--- config.mk ---
export PLATFORM = ihp-sg13g2
export DESIGN_NAME = hex_page_sequencer
export DESIGN_NICKNAME = d
export VERILOG_FILES = /design/src/rtl/hex_page_sequencer_pkg.sv /design/src/rtl/hex_page_sequencer_rr_arbiter4.sv /design/src/rtl/hex_page_sequencer.sv
export SDC_FILE = /design/constraint.sdc
export NUM_CORES = 1
export LEC_CHECK = 0
export ABC_AREA = 0
export BUFFER_PORTS_ARGS = -buffer_cell sg13g2_buf_1
export CAP_MARGIN = 20
export CORE_ASPECT_RATIO = 2
export CORE_UTILIZATION = 45
export DETAILED_ROUTE_END_ITERATION = 8
export GPL_TIMING_DRIVEN = 0
export PLACE_DENSITY = 0.78
export SYNTH_ARGS = -nofsm -noshare
export SYNTH_HDL_FRONTEND = slang
export SYNTH_SLANG_ARGS = --single-unit
--- constraint.sdc ---
create_clock -name i_clk -period 4.1 [get_ports i_clk]
set_input_delay 0.82 -clock i_clk [delete_from_list [all_inputs] [get_ports i_clk]]
set_output_delay 0.82 -clock i_clk [all_outputs]
set_load 0.1 [all_outputs]
--- src/rtl/hex_page_sequencer_pkg.sv ---
// Shared types and sizes for the HEX page sequencer.
package hex_page_sequencer_pkg;

  localparam int unsigned REQ_N  = 4;
  localparam int unsigned DATA_W = 8;
  localparam int unsigned PTR_W  = 2;

  typedef enum logic [1:0] {
    StIdle  = 2'd0,
    StShow  = 2'd1,
    StBlank = 2'd2
  } state_e;

endpackage

--- src/rtl/hex_page_sequencer_rr_arbiter4.sv ---
// Combinational round-robin pick among four requesters, starting the scan at i_ptr.
module hex_page_sequencer_rr_arbiter4
  import hex_page_sequencer_pkg::*;
(
  input  logic [REQ_N-1:0] i_req,
  input  logic [PTR_W-1:0] i_ptr,
  output logic [PTR_W-1:0] o_win,
  output logic             o_any
);

  logic [PTR_W-1:0] w_idx;

  // Scan from farthest to nearest so the requester closest to i_ptr wins last.
  always_comb begin
    o_win = '0;
    o_any = 1'b0;
    w_idx = '0;
    for (int k = REQ_N - 1; k >= 0; k--) begin
      w_idx = i_ptr + PTR_W'(k);
      if (i_req[w_idx]) begin
        o_win = w_idx;
        o_any = 1'b1;
      end
    end
  end

endmodule

--- src/rtl/hex_page_sequencer.sv ---
// Time-shares one two-digit HEX display between four requesters with a guaranteed dwell.
// Optional blank gap between pages is enabled by defining HEXSEQ_BLANK_EN.
module hex_page_sequencer
  import hex_page_sequencer_pkg::*;
#(
  parameter int unsigned DWELL        = 50_000_000,
  parameter int unsigned CNT_W        = 26,
  parameter int unsigned BLANK_CYCLES = 1000
) (
  input  logic              i_clk,
  input  logic              i_rst_n,
  input  logic [REQ_N-1:0]  i_req,
  input  logic [DATA_W-1:0] i_data0,
  input  logic [DATA_W-1:0] i_data1,
  input  logic [DATA_W-1:0] i_data2,
  input  logic [DATA_W-1:0] i_data3,
  input  logic              i_hold,
  output logic [REQ_N-1:0]  o_grant,
  output logic [PTR_W-1:0]  o_sel,
  output logic [DATA_W-1:0] o_disp_data,
  output logic              o_disp_blank,
  output logic              o_busy,
  output logic              o_page_done
);

  localparam logic [CNT_W-1:0] DWELL_INIT = CNT_W'(DWELL - 1);
  localparam int unsigned      CNT_MAX    = (DWELL > BLANK_CYCLES) ? DWELL : BLANK_CYCLES;

  if (DWELL == 0 || ((CNT_MAX - 1) >> CNT_W) != 0) begin : g_bad_cnt_w
    $error("hex_page_sequencer: DWELL must be >= 1 and fit in CNT_W");
  end

  state_e            r_state, w_state_d;
  logic [PTR_W-1:0]  r_ptr, w_ptr_d;
  logic [CNT_W-1:0]  r_cnt, w_cnt_d;
  logic [REQ_N-1:0]  r_grant, w_grant_d;
  logic [PTR_W-1:0]  r_sel, w_sel_d;
  logic [DATA_W-1:0] r_disp_data, w_disp_data_d;
  logic              r_busy, w_busy_d;
  logic              r_page_done, w_page_done_d;

  logic [DATA_W-1:0] w_data [REQ_N];
  logic [PTR_W-1:0]  w_arb_ptr;
  logic [PTR_W-1:0]  w_win;
  logic              w_any;
  logic              w_grant_now;

  assign w_data[0] = i_data0;
  assign w_data[1] = i_data1;
  assign w_data[2] = i_data2;
  assign w_data[3] = i_data3;

  // On dwell expiry the scan must already start past the page just shown.
  assign w_arb_ptr = (r_state == StShow) ? r_sel + PTR_W'(1) : r_ptr;

  hex_page_sequencer_rr_arbiter4 u_arb (
    .i_req (i_req),
    .i_ptr (w_arb_ptr),
    .o_win (w_win),
    .o_any (w_any)
  );

`ifdef HEXSEQ_BLANK_EN
  localparam logic [CNT_W-1:0] BLANK_INIT = CNT_W'(BLANK_CYCLES - 1);
  logic r_disp_blank, w_disp_blank_d;
`endif

  always_comb begin
    w_state_d     = r_state;
    w_ptr_d       = r_ptr;
    w_cnt_d       = r_cnt;
    w_grant_d     = r_grant;
    w_sel_d       = r_sel;
    w_disp_data_d = r_disp_data;
    w_busy_d      = r_busy;
    w_page_done_d = 1'b0;
    w_grant_now   = 1'b0;
`ifdef HEXSEQ_BLANK_EN
    w_disp_blank_d = r_disp_blank;
`endif
    unique case (r_state)
      StIdle: w_grant_now = w_any && !i_hold;
      StShow: begin
        if (!i_hold) begin
          if (r_cnt != '0) begin
            w_cnt_d = r_cnt - CNT_W'(1);
          end else begin
            w_page_done_d = 1'b1;
            w_ptr_d       = r_sel + PTR_W'(1);
            w_grant_d     = '0;
`ifdef HEXSEQ_BLANK_EN
            w_state_d      = StBlank;
            w_disp_blank_d = 1'b1;
            w_cnt_d        = BLANK_INIT;
`else
            w_grant_now = w_any;
            w_state_d   = StIdle;
            w_busy_d    = 1'b0;
`endif
          end
        end
      end
`ifdef HEXSEQ_BLANK_EN
      StBlank: begin
        if (r_cnt == '0) begin
          w_disp_blank_d = 1'b0;
          w_grant_now    = w_any && !i_hold;
          w_state_d      = StIdle;
          w_busy_d       = 1'b0;
        end else if (!i_hold) begin
          w_cnt_d = r_cnt - CNT_W'(1);
        end
      end
`endif
      default: w_state_d = StIdle;
    endcase
    // A grant overrides any idle/blank decision made above in the same cycle.
    if (w_grant_now) begin
      w_state_d     = StShow;
      w_grant_d     = REQ_N'(1) << w_win;
      w_sel_d       = w_win;
      w_disp_data_d = w_data[w_win];
      w_busy_d      = 1'b1;
      w_cnt_d       = DWELL_INIT;
    end
  end

  always_ff @(posedge i_clk or negedge i_rst_n) begin
    if (!i_rst_n) begin
      r_state     <= StIdle;
      r_ptr       <= '0;
      r_cnt       <= '0;
      r_grant     <= '0;
      r_sel       <= '0;
      r_disp_data <= '0;
      r_busy      <= 1'b0;
      r_page_done <= 1'b0;
    end else begin
      r_state     <= w_state_d;
      r_ptr       <= w_ptr_d;
      r_cnt       <= w_cnt_d;
      r_grant     <= w_grant_d;
      r_sel       <= w_sel_d;
      r_disp_data <= w_disp_data_d;
      r_busy      <= w_busy_d;
      r_page_done <= w_page_done_d;
    end
  end

`ifdef HEXSEQ_BLANK_EN
  always_ff @(posedge i_clk or negedge i_rst_n) begin
    if (!i_rst_n) r_disp_blank <= 1'b0;
    else          r_disp_blank <= w_disp_blank_d;
  end
  assign o_disp_blank = r_disp_blank;
`else
  assign o_disp_blank = 1'b0;
`endif

  assign o_grant     = r_grant;
  assign o_sel       = r_sel;
  assign o_disp_data = r_disp_data;
  assign o_busy      = r_busy;
  assign o_page_done = r_page_done;

endmodule

==> results of run 1 <==
-- cells in the final DEF, fill, tap and decap left out, types with 11 or more instances in the layout --
| master | n |
|---|---|
| mux2_1 | 11 |
| nand2_1 | 19 |
| inv_1 | 17 |
| nor2_1 | 27 |
| a21oi_1 | 16 |
| o21ai_1 | 32 |
| buf_1 | 76 |
| dfrbpq_1 | 44 |
-- state kept, by name, indices dropped and copies added (netlist names) --
name and cells:
o_grant 4, o_page_done 1, r_cnt 26, o_busy 1
r_ptr 2, o_sel 2, o_disp_data 8
-- routing by layer --
metal   share of wire  wire length [um]  vias to the layer above  global-route usage
Metal5              0                 0                        -                   0
Metal4          0.055               544                        0            0.005754
Metal3           0.35              3462                       86             0.08667
Metal2           0.59              5865                     1080              0.2229
Metal1              -                 -                     1186                   -
-- kinds of logic (layout without fill, tap and decap cells) --
family / count (synthesis) / count (layout) / synth area share
other: 1 / 1 / 0.001579
muxes: 19 / 19 / 0.1098
DFF: 44 / 44 / 0.4690
buffers and inverters: 26 / 110 / 0.04146
AOI/OAI and AO/OA: 69 / 69 / 0.1500
xor gates and xnor gates: 1 / 1 / 0.003159
and+or+nand+nor: 113 / 113 / 0.2250
-- worst max-delay path, delay by kind of cell --
family | cells | cell delay [ns]
buf+inv | 5 | 0.69
simple gates | 2 | 0.39
compound gates | 3 | 0.26
-- area by class of cell --
cell class,count,area (um^2)
multi-input cells,202,2243
fillers,549,4590
repair buffers,71,515.3
plain buffers,13,119.8
tie cells,1,7.258
inverters,13,70.76
clock inverters,4,21.77
clock buffers,9,212.3
flip-flops and latches,44,2156
-- per-stage QoR --
| step | area [um^2] | utilization | power [mW] | hold WS, ns |
|---|---|---|---|---|
| floorplan | 4596 | - | 0.7034 | 0.2684 |
| global placement | 4988 | 0.5020 | 0.7355 | 0.2791 |
| detailed placement | 5111 | 0.5144 | 0.7425 | 0.2830 |
| CTS | 5345 | 0.5380 | 1.019 | 0.2921 |
| global route | 5345 | 0.5380 | 1.048 | 0.3163 |
| finish | 5345 | 0.5380 | 1.015 | 0.2899 |
-- worst paths after layout --
check / depth (start not counted) / start / to / slack [ns]
max in group asynchronous: 3 / i_rst_n / r_cnt[18] / 2.73
min reg2reg: 2 / o_grant[0] / o_grant[0] / 0.29
max reg2reg: 12 / r_cnt[0] / r_cnt[19] / 2.03
max: 10 / i_req[3] / r_cnt[19] / 1.98
min in group asynchronous: 2 / i_rst_n / r_cnt[10] / 1.06
min: 2 / o_grant[0] / o_grant[0] / 0.29
-- power groups by stage --
stage	clock (mW)	sequential (mW)	combinational, mW
floorplan	0	0.651	0.0526
global placement	0	0.634	0.102
detailed placement	0	0.634	0.108
CTS	0.280	0.630	0.109
global route	0.296	0.633	0.118
finish	0.277	0.630	0.108
==> metrics.cfg, run 1 <==
[clock_tree]
cts_buffer_depth = 2
ctsHoldBuffers = 0
postCtsSetupBuffers = 0
clockRootBuffer = buf_8
clock_sinks = 44
cts_htree_levels = 3
cts_resized = 0
clk_latency_ns = 0.17
cts_buffers = 9
path_clk_slew_ns = 0.03
cts_tree = built

[floorplanning]
die-width_um = 106.5
initial_core_util = 0.4626
design.die.area_um2 = 18940
core_um2 = 9936
taps = 0
io_pins = 56
die_h_um = 177.9
row_count = 37

[drt]
vias = 2352
dr.pass1.iters = 4
first_iter_violations = 221
ant_nets = 0
drc = 0
routed_wirelength_um = 9873
via_per_inst = 6.588
wire_per_inst_um = 27.66

[logic_synthesis]
synth_seq_cells = 44
synth_cells = 273
synth_warnings = 1
synth_common_cells = 44 x dfrbpq_1, 32 x o21ai_1, 27 x nor2_1, 19 x nand2_1, 16 x a21oi_1
synth.most_common_cell = dfrbpq_1
synth-seq-area-share = 0.4690
ys_top_cells_by_area = dfrbpq_1 47%, mux4_1 6.6%, o21ai_1 6.3%
synth_area_um2 = 4596
synth_top_cell_area_share = 0.4690
synthDistinctLibCells = 30
syn-num-nets = 312
syn-mean-instance-area_um2 = 16.83
synth-main-ff-cell = dfrbpq_1
yosys.area.top_type = dfrbpq_1

[timing]
max_freq_mhz = 471.1
slew_violations = 0
rsz0062_at_grt = false
finalCritPeriodShare = 0.5177
hold_viol = 0
maxSlewHeadroom = 0.8111
drv_fanout = 0
setup_tns_ns = 0
period_minus_slack_ns = 2.123
worst_pin_slew_ns = 0.4737
setup_ws_ns = 1.977
final.setup_skew_ns = 0.001953
setup_viol = 0

[pwr]
p_comb_frac = 0.107
seqPwrFrac = 0.621
switchingPower_mw = 0.2026
power_switching_share = 0.1995
p_clk_frac = 0.273
internal_power_mw = 0.8124
ir_worst_vdd_v = 0.001013
leakagePower_nw = 315.2
power.density_nw_per_um2 = 189.9

[place]
finalWeightedCongestion = 0.4507
io_buffers = 54
dp_hpwl_um = 7942
dp.cells = 344
dp_slack_ns = 1.818

[setup_path]
worst-path-max-fanout = 8
cp-start-kind = input port
path_cells = buf_1 > nor4_1 > or2_1 > o21ai_1 > buf_2 > buf_1 > buf_2 > buf_1 > o21ai_1 > o21ai_1
slowest_stage = nor4_1
cp_slowest_stage_delay_ns = 0.22
worstPathRequired_ns = 4.15
arrival_ns = 2.17
setup.worst_path.end_class = flop
path_class = in2reg

[grt]
grt_pass1_vias = 2241
grt_use_total = 0.07501
grt_overflow = 0
grt_antenna_before_repair = 0
grt_max_degree = 9
grt_pass1_wl_um = 15220

[status]
status = finished clean

[layout]
drive_gt1_frac = 0.05882
nets = 394
synthToLayoutAreaGrowth_pct = 16.30
stdcell_count = 357
antenna_cells = 0

[run]
drv_cap = 0

[worst_hold_path]
worst_hold_path_type = reg2reg

Note: power is estimated with default switching activity, not from simulation.
==> run 2, diff against run 1 <==
- clock period: 4.1 -> 2.1 ns (I/O delays scaled with it)
==> run 2 against run 1 <==
- sequential power increased by 95%
- combinational power rose by 96%
- sequential share of layout area down 0.068 points
- first-iteration DRC count grew 4.5%
- cell area is 0.17% higher
- global-route usage unchanged
- clock skew rose by 0.00051 ns
- die area unchanged
- highest routed layer unchanged
==> metrics.cfg, run 2 (synthesis results as in run 1) <==
[drt]
drc = 0
ant_nets = 0
dr_wl_metal3_um = 3481
dr.pass1.iters = 4
routed_wirelength_um = 9856
wire_per_inst_um = 27.53
via_per_inst = 6.500
vias = 2327
metal2Wirelength_um = 5902
routed.top_layer = Metal4
first_iter_violations = 231
wl_metal4_um = 472

[grt]
grt_antenna_before_repair = 0
grt_overflow = 0
grt_pass1_wl_um = 15220
grt_pass1_vias = 2241
grt_max_degree = 9
grt_use_total = 0.07501

[floorplanning]
row_count = 37
design.die.area_um2 = 18940
taps = 0
initial_core_util = 0.4626
die-width_um = 106.5
core_um2 = 9936
die_h_um = 177.9
io_pins = 56

[place]
io_buffers = 54
finalWeightedCongestion = 0.4507
place_area_um2 = 5111
dp_hpwl_um = 7942

[layout]
nets = 395
antenna_cells = 0
largest_reg_flops = 26
top_register = r_cnt
final_common_cell = buf_1
drive_gt1_frac = 0.06145
final_cell_mix = 76 x buf_1, 44 x dfrbpq_1, 32 x o21ai_1
stdcell_area_um2 = 5354
synthToLayoutAreaGrowth_pct = 16.50
fillers = 549

[timing]
slew_violations = 0
setup_viol = 0
drv_fanout = 0
rsz0062_at_grt = false
worst_pin_slew_ns = 0.4708
final.setup_skew_ns = 0.002468
hold_viol = 0
finalCritPeriodShare = 0.9324
max_freq_mhz = 510.7
setup_tns_ns = 0
maxSlewHeadroom = 0.8123
period_minus_slack_ns = 1.958

[clock_tree]
cts_buffers = 9
ctsHoldBuffers = 0
cts_tree = built
path_clk_slew_ns = 0.03
cts_htree_levels = 3
clockRootBuffer = buf_8
cts_buffer_depth = 2
clk_latency_ns = 0.17
clock_sinks = 44

[pwr]
ir_worst_vdd_v = 0.001977
power.density_nw_per_um2 = 370.5
leakagePower_nw = 315.0
power.total_mw = 1.984

[setup_path]
arrival_ns = 2.01
cp-start-kind = flop
worst-path-max-fanout = 8
worstPathRequired_ns = 2.16
path_class = reg2reg
setup.worst_path.end_class = flop

[status]
status = finished clean

[run]
drv_cap = 0

[worst_hold_path]
worst_hold_path_type = reg2reg

run 2: cell types whose count changed in the layout (fill, tap and decap cells not counted):
cell	before	now
buf_2	6	7
run 2: power breakdown:
group	total (mW)	switching (mW)	internal (mW)
Combinational	0.212	0.132	0.0800
Clock	0.541	0.220	0.321
Sequential	1.23	0.0445	1.19
Total	1.98	0.397	1.59
run 2: layout make-up:
| type | instances | area [um^2] | share of cell area |
|---|---|---|---|
| buffer | 13 | 119.8 | 0.02237 |
| clock buffer | 9 | 212.3 | 0.03965 |
| clock inverter | 4 | 21.77 | 0.004066 |
| inverter | 13 | 70.76 | 0.01322 |
| multi-input combinational | 202 | 2243 | 0.4188 |
| sequential | 44 | 2156 | 0.4026 |
| tie | 1 | 7.258 | 0.001355 |
| timing repair buffer | 72 | 524.4 | 0.09793 |
run 2: final timing paths:
check                           start         end  slack (ns)  cells after the start
setup / recovery             r_cnt[0]   r_cnt[10]        0.14                     11
hold / removal             o_grant[0]  o_grant[0]        0.29                      2
setup reg to reg             r_cnt[0]   r_cnt[10]        0.14                     11
hold reg to reg            o_grant[0]  o_grant[0]        0.29                      2
max in group asynchronous     i_rst_n   r_cnt[24]        1.14                      3
min in group asynchronous     i_rst_n   r_cnt[10]        0.66                      2
run 2: routing by layer:
metal | track usage | vias to the layer above
Metal1 | - | 1185
Metal2 | 0.2229 | 1073
Metal3 | 0.08667 | 69
Metal4 | 0.005754 | 0
Metal5 | 0 | -
run 2: what timing repair did:
action | CTS | global route
setup buffers | 0 | 1
endpoints found under the hold margin | 0 | 0
gates resized for setup | 0 | 1
setup endpoints to repair | 0 | 8
run 2: per-stage QoR:
step           instances  hold slack (ns)  setup WS (ns)  utilization
4_1_cts              357           0.2921        0.02432       0.5380
3_3_place_gp         327           0.2791         0.3216       0.5020
5_1_grt              358           0.3163        0.01435       0.5389
6_report             358           0.2905         0.1419       0.5389
2_1_floorplan        273           0.2684         0.3808            -
3_5_place_dp         344           0.2830        0.09417       0.5144
run 2: worst max-delay path, cell delays in order, from the launching register on:
cell and delay, ns:
dfrbpq_1 0.24, nor4_2 0.20, nand4_1 0.17, buf_4 0.12
buf_1 0.14, nor3_2 0.14, buf_1 0.13, o21ai_1 0.22
buf_4 0.15, buf_1 0.15, a21oi_1 0.12, o21ai_1 0.07
==> run 3, diff against run 2 <==
- CELL_PAD_IN_SITES_DETAIL_PLACEMENT: default -> 1
- CELL_PAD_IN_SITES_GLOBAL_PLACEMENT: default -> 1
- CORE_UTILIZATION: 45 -> 44
- PLACE_DENSITY: 0.78 -> 0.91
==> run 3 against run 2 <==
- final cell count increased by 0.84%
- register-to-register slack about the same
- core utilization decreased by 0.50 points
- via count increased by 5.8%
- routed wire length increased by 17%
- global-route usage increased by 1.0 points
- count of clock-buffer cells in the layout unchanged
- die area increased by 1.7%
- first-iteration DRC count decreased by 13%
- worst setup slack got worse by 0.013 ns
- largest power group unchanged
==> metrics.cfg, run 3 (synthesis results as in run 1) <==
[layout]
synthToLayoutAreaGrowth_pct = 16.98
stdcell_area_um2 = 5376
top_register = r_cnt
final_cell_mix = 79 x buf_1, 44 x dfrbpq_1, 32 x o21ai_1
final_util = 0.5339
fillers = 716
multiInputGateArea_um2 = 2243
final_common_cell = buf_1
seq_area_um2 = 2156
largest_reg_flops = 26
antenna_cells = 0
nets = 398
drive_gt1_frac = 0.06094

[setup_path]
slowest_stage = dfrbpq_1
worstPathRequired_ns = 2.15
cp-start-kind = flop
regToRegSetupSlack_ns = 0.13
path_class = reg2reg
path_cells = nor4_2 > nand4_1 > buf_4 > buf_1 > nor3_2 > o21ai_1 > buf_2 > buf_1 > buf_2 > buf_2 > o21ai_1 > a21oi_1
setup.worst_path.end_class = flop
cp_common_cell = buf_2
arrival_ns = 2.02
cp_slowest_stage_delay_ns = 0.24
worst-path-max-fanout = 8

[floorplanning]
design.die.area_um2 = 19260
initial_core_util = 0.4564
core_um2 = 10070
io_pins = 56
die-width_um = 107.3
die_h_um = 179.5
row_count = 37
taps = 0

[timing]
period_minus_slack_ns = 1.971
max_freq_mhz = 507.2
final.setup_skew_ns = 0.005545
finalCritPeriodShare = 0.9388
setup_viol = 0
hold_viol = 0
worst_pin_slew_ns = 0.4508
slew_violations = 0
maxSlewHeadroom = 0.8202
drv_fanout = 0

[status]
status = finished clean

[drt]
vias = 2463
routed_wirelength_um = 11520
ant_nets = 0
drc = 0
first_iter_violations = 201
via_per_inst = 6.823
wire_per_inst_um = 31.90
dr.pass1.iters = 4

[pwr]
internal_power_mw = 1.587
power_switching_share = 0.2042
ir_worst_vdd_v = 0.002356
leakagePower_nw = 279.3
p_comb_frac = 0.109
switchingPower_mw = 0.4072
p_clk_frac = 0.272
seqPwrFrac = 0.619
power.density_nw_per_um2 = 370.9
power.total_mw = 1.994

[clock_tree]
cts_htree_levels = 3
cts_buffer_depth = 2
clockRootBuffer = buf_8
path_clk_slew_ns = 0.03
cts_tree = built
clock_sinks = 44
cts_buffers = 9
clk_latency_ns = 0.17

[place]
finalWeightedCongestion = 0.4452
io_buffers = 54
dp_hpwl_um = 8940
place_area_um2 = 5118

[grt]
grt_use_total = 0.08541
grt_max_degree = 9
grt_pass1_vias = 2385
grt_antenna_before_repair = 0
grt_overflow = 0
grt_pass1_wl_um = 17600

[run]
drv_cap = 0

[worst_hold_path]
worst_hold_path_type = reg2reg

-- run 3: changes by cell type in the layout (fill, tap and decap cells not counted) --
cell / previous run / this run
buf_1: 76 / 79
-- run 3: power by group through the flow --
stage | logic (mW) | registers, mW | clock network (mW)
after floorplan | 0.103 | 1.27 | 0
after global placement | 0.198 | 1.24 | 0
after detailed placement | 0.214 | 1.24 | 0
after CTS | 0.217 | 1.23 | 0.548
after global routing | 0.235 | 1.24 | 0.582
final | 0.217 | 1.23 | 0.543
-- run 3: layer usage --
| metal | track usage | up-vias | wire (um) | part of all wire |
|---|---|---|---|---|
| Metal2 | 0.2666 | 1199 | 7213 | 0.63 |
| Metal4 | 0.001225 | 3 | 416 | 0.036 |
| Metal5 | 0 | - | 20 | 0.0017 |
| Metal3 | 0.09266 | 63 | 3865 | 0.34 |
| Metal1 | - | 1198 | - | - |
-- run 3: final timing paths --
path	to	cells after the start	startpoint
hold reg to reg	r_cnt[20]	2	r_cnt[20]
setup / recovery	r_cnt[15]	12	r_cnt[0]
min in group asynchronous	o_sel[1]	3	i_rst_n
setup reg to reg	r_cnt[15]	12	r_cnt[0]
max in group asynchronous	o_disp_data[3]	4	i_rst_n
hold / removal	r_cnt[20]	2	r_cnt[20]
-- run 3: metrics by stage --
step | hold slack [ns] | instances | setup TNS [ns] | setup slack [ns]
3_5_place_dp | 0.2843 | 345 | 0 | 0.08048
4_1_cts | 0.3037 | 358 | 0 | 0.05600
2_1_floorplan | 0.2684 | 273 | 0 | 0.3808
6_report | 0.3043 | 361 | 0 | 0.1285
3_3_place_gp | 0.2789 | 327 | 0 | 0.3220
5_1_grt | 0.3198 | 361 | -0.01322 | -0.01026
-- run 3: timing repair --
item,CTS,global route
setup endpoints to repair,0,9
gates resized for setup,0,1
setup buffers,0,3
hold buffers,0,0
-- run 3: area by class of cell --
cell class,count,share of cell area
Timing Repair Buffer,75,0.1016
Tie cell,1,0.001350
Clock buffer,9,0.03949
Inverter,13,0.01316
Clock inverter,4,0.004050
Sequential cell,44,0.4009
Multi-Input combinational cell,202,0.4171
Buffer,13,0.02227
-- run 3: critical path: cells and delay by family (launching register included) --
family | cells | cell delay (ns)
flops | 1 | 0.24
buf+inv | 6 | 0.81
compound gates | 3 | 0.24
simple gates | 3 | 0.55
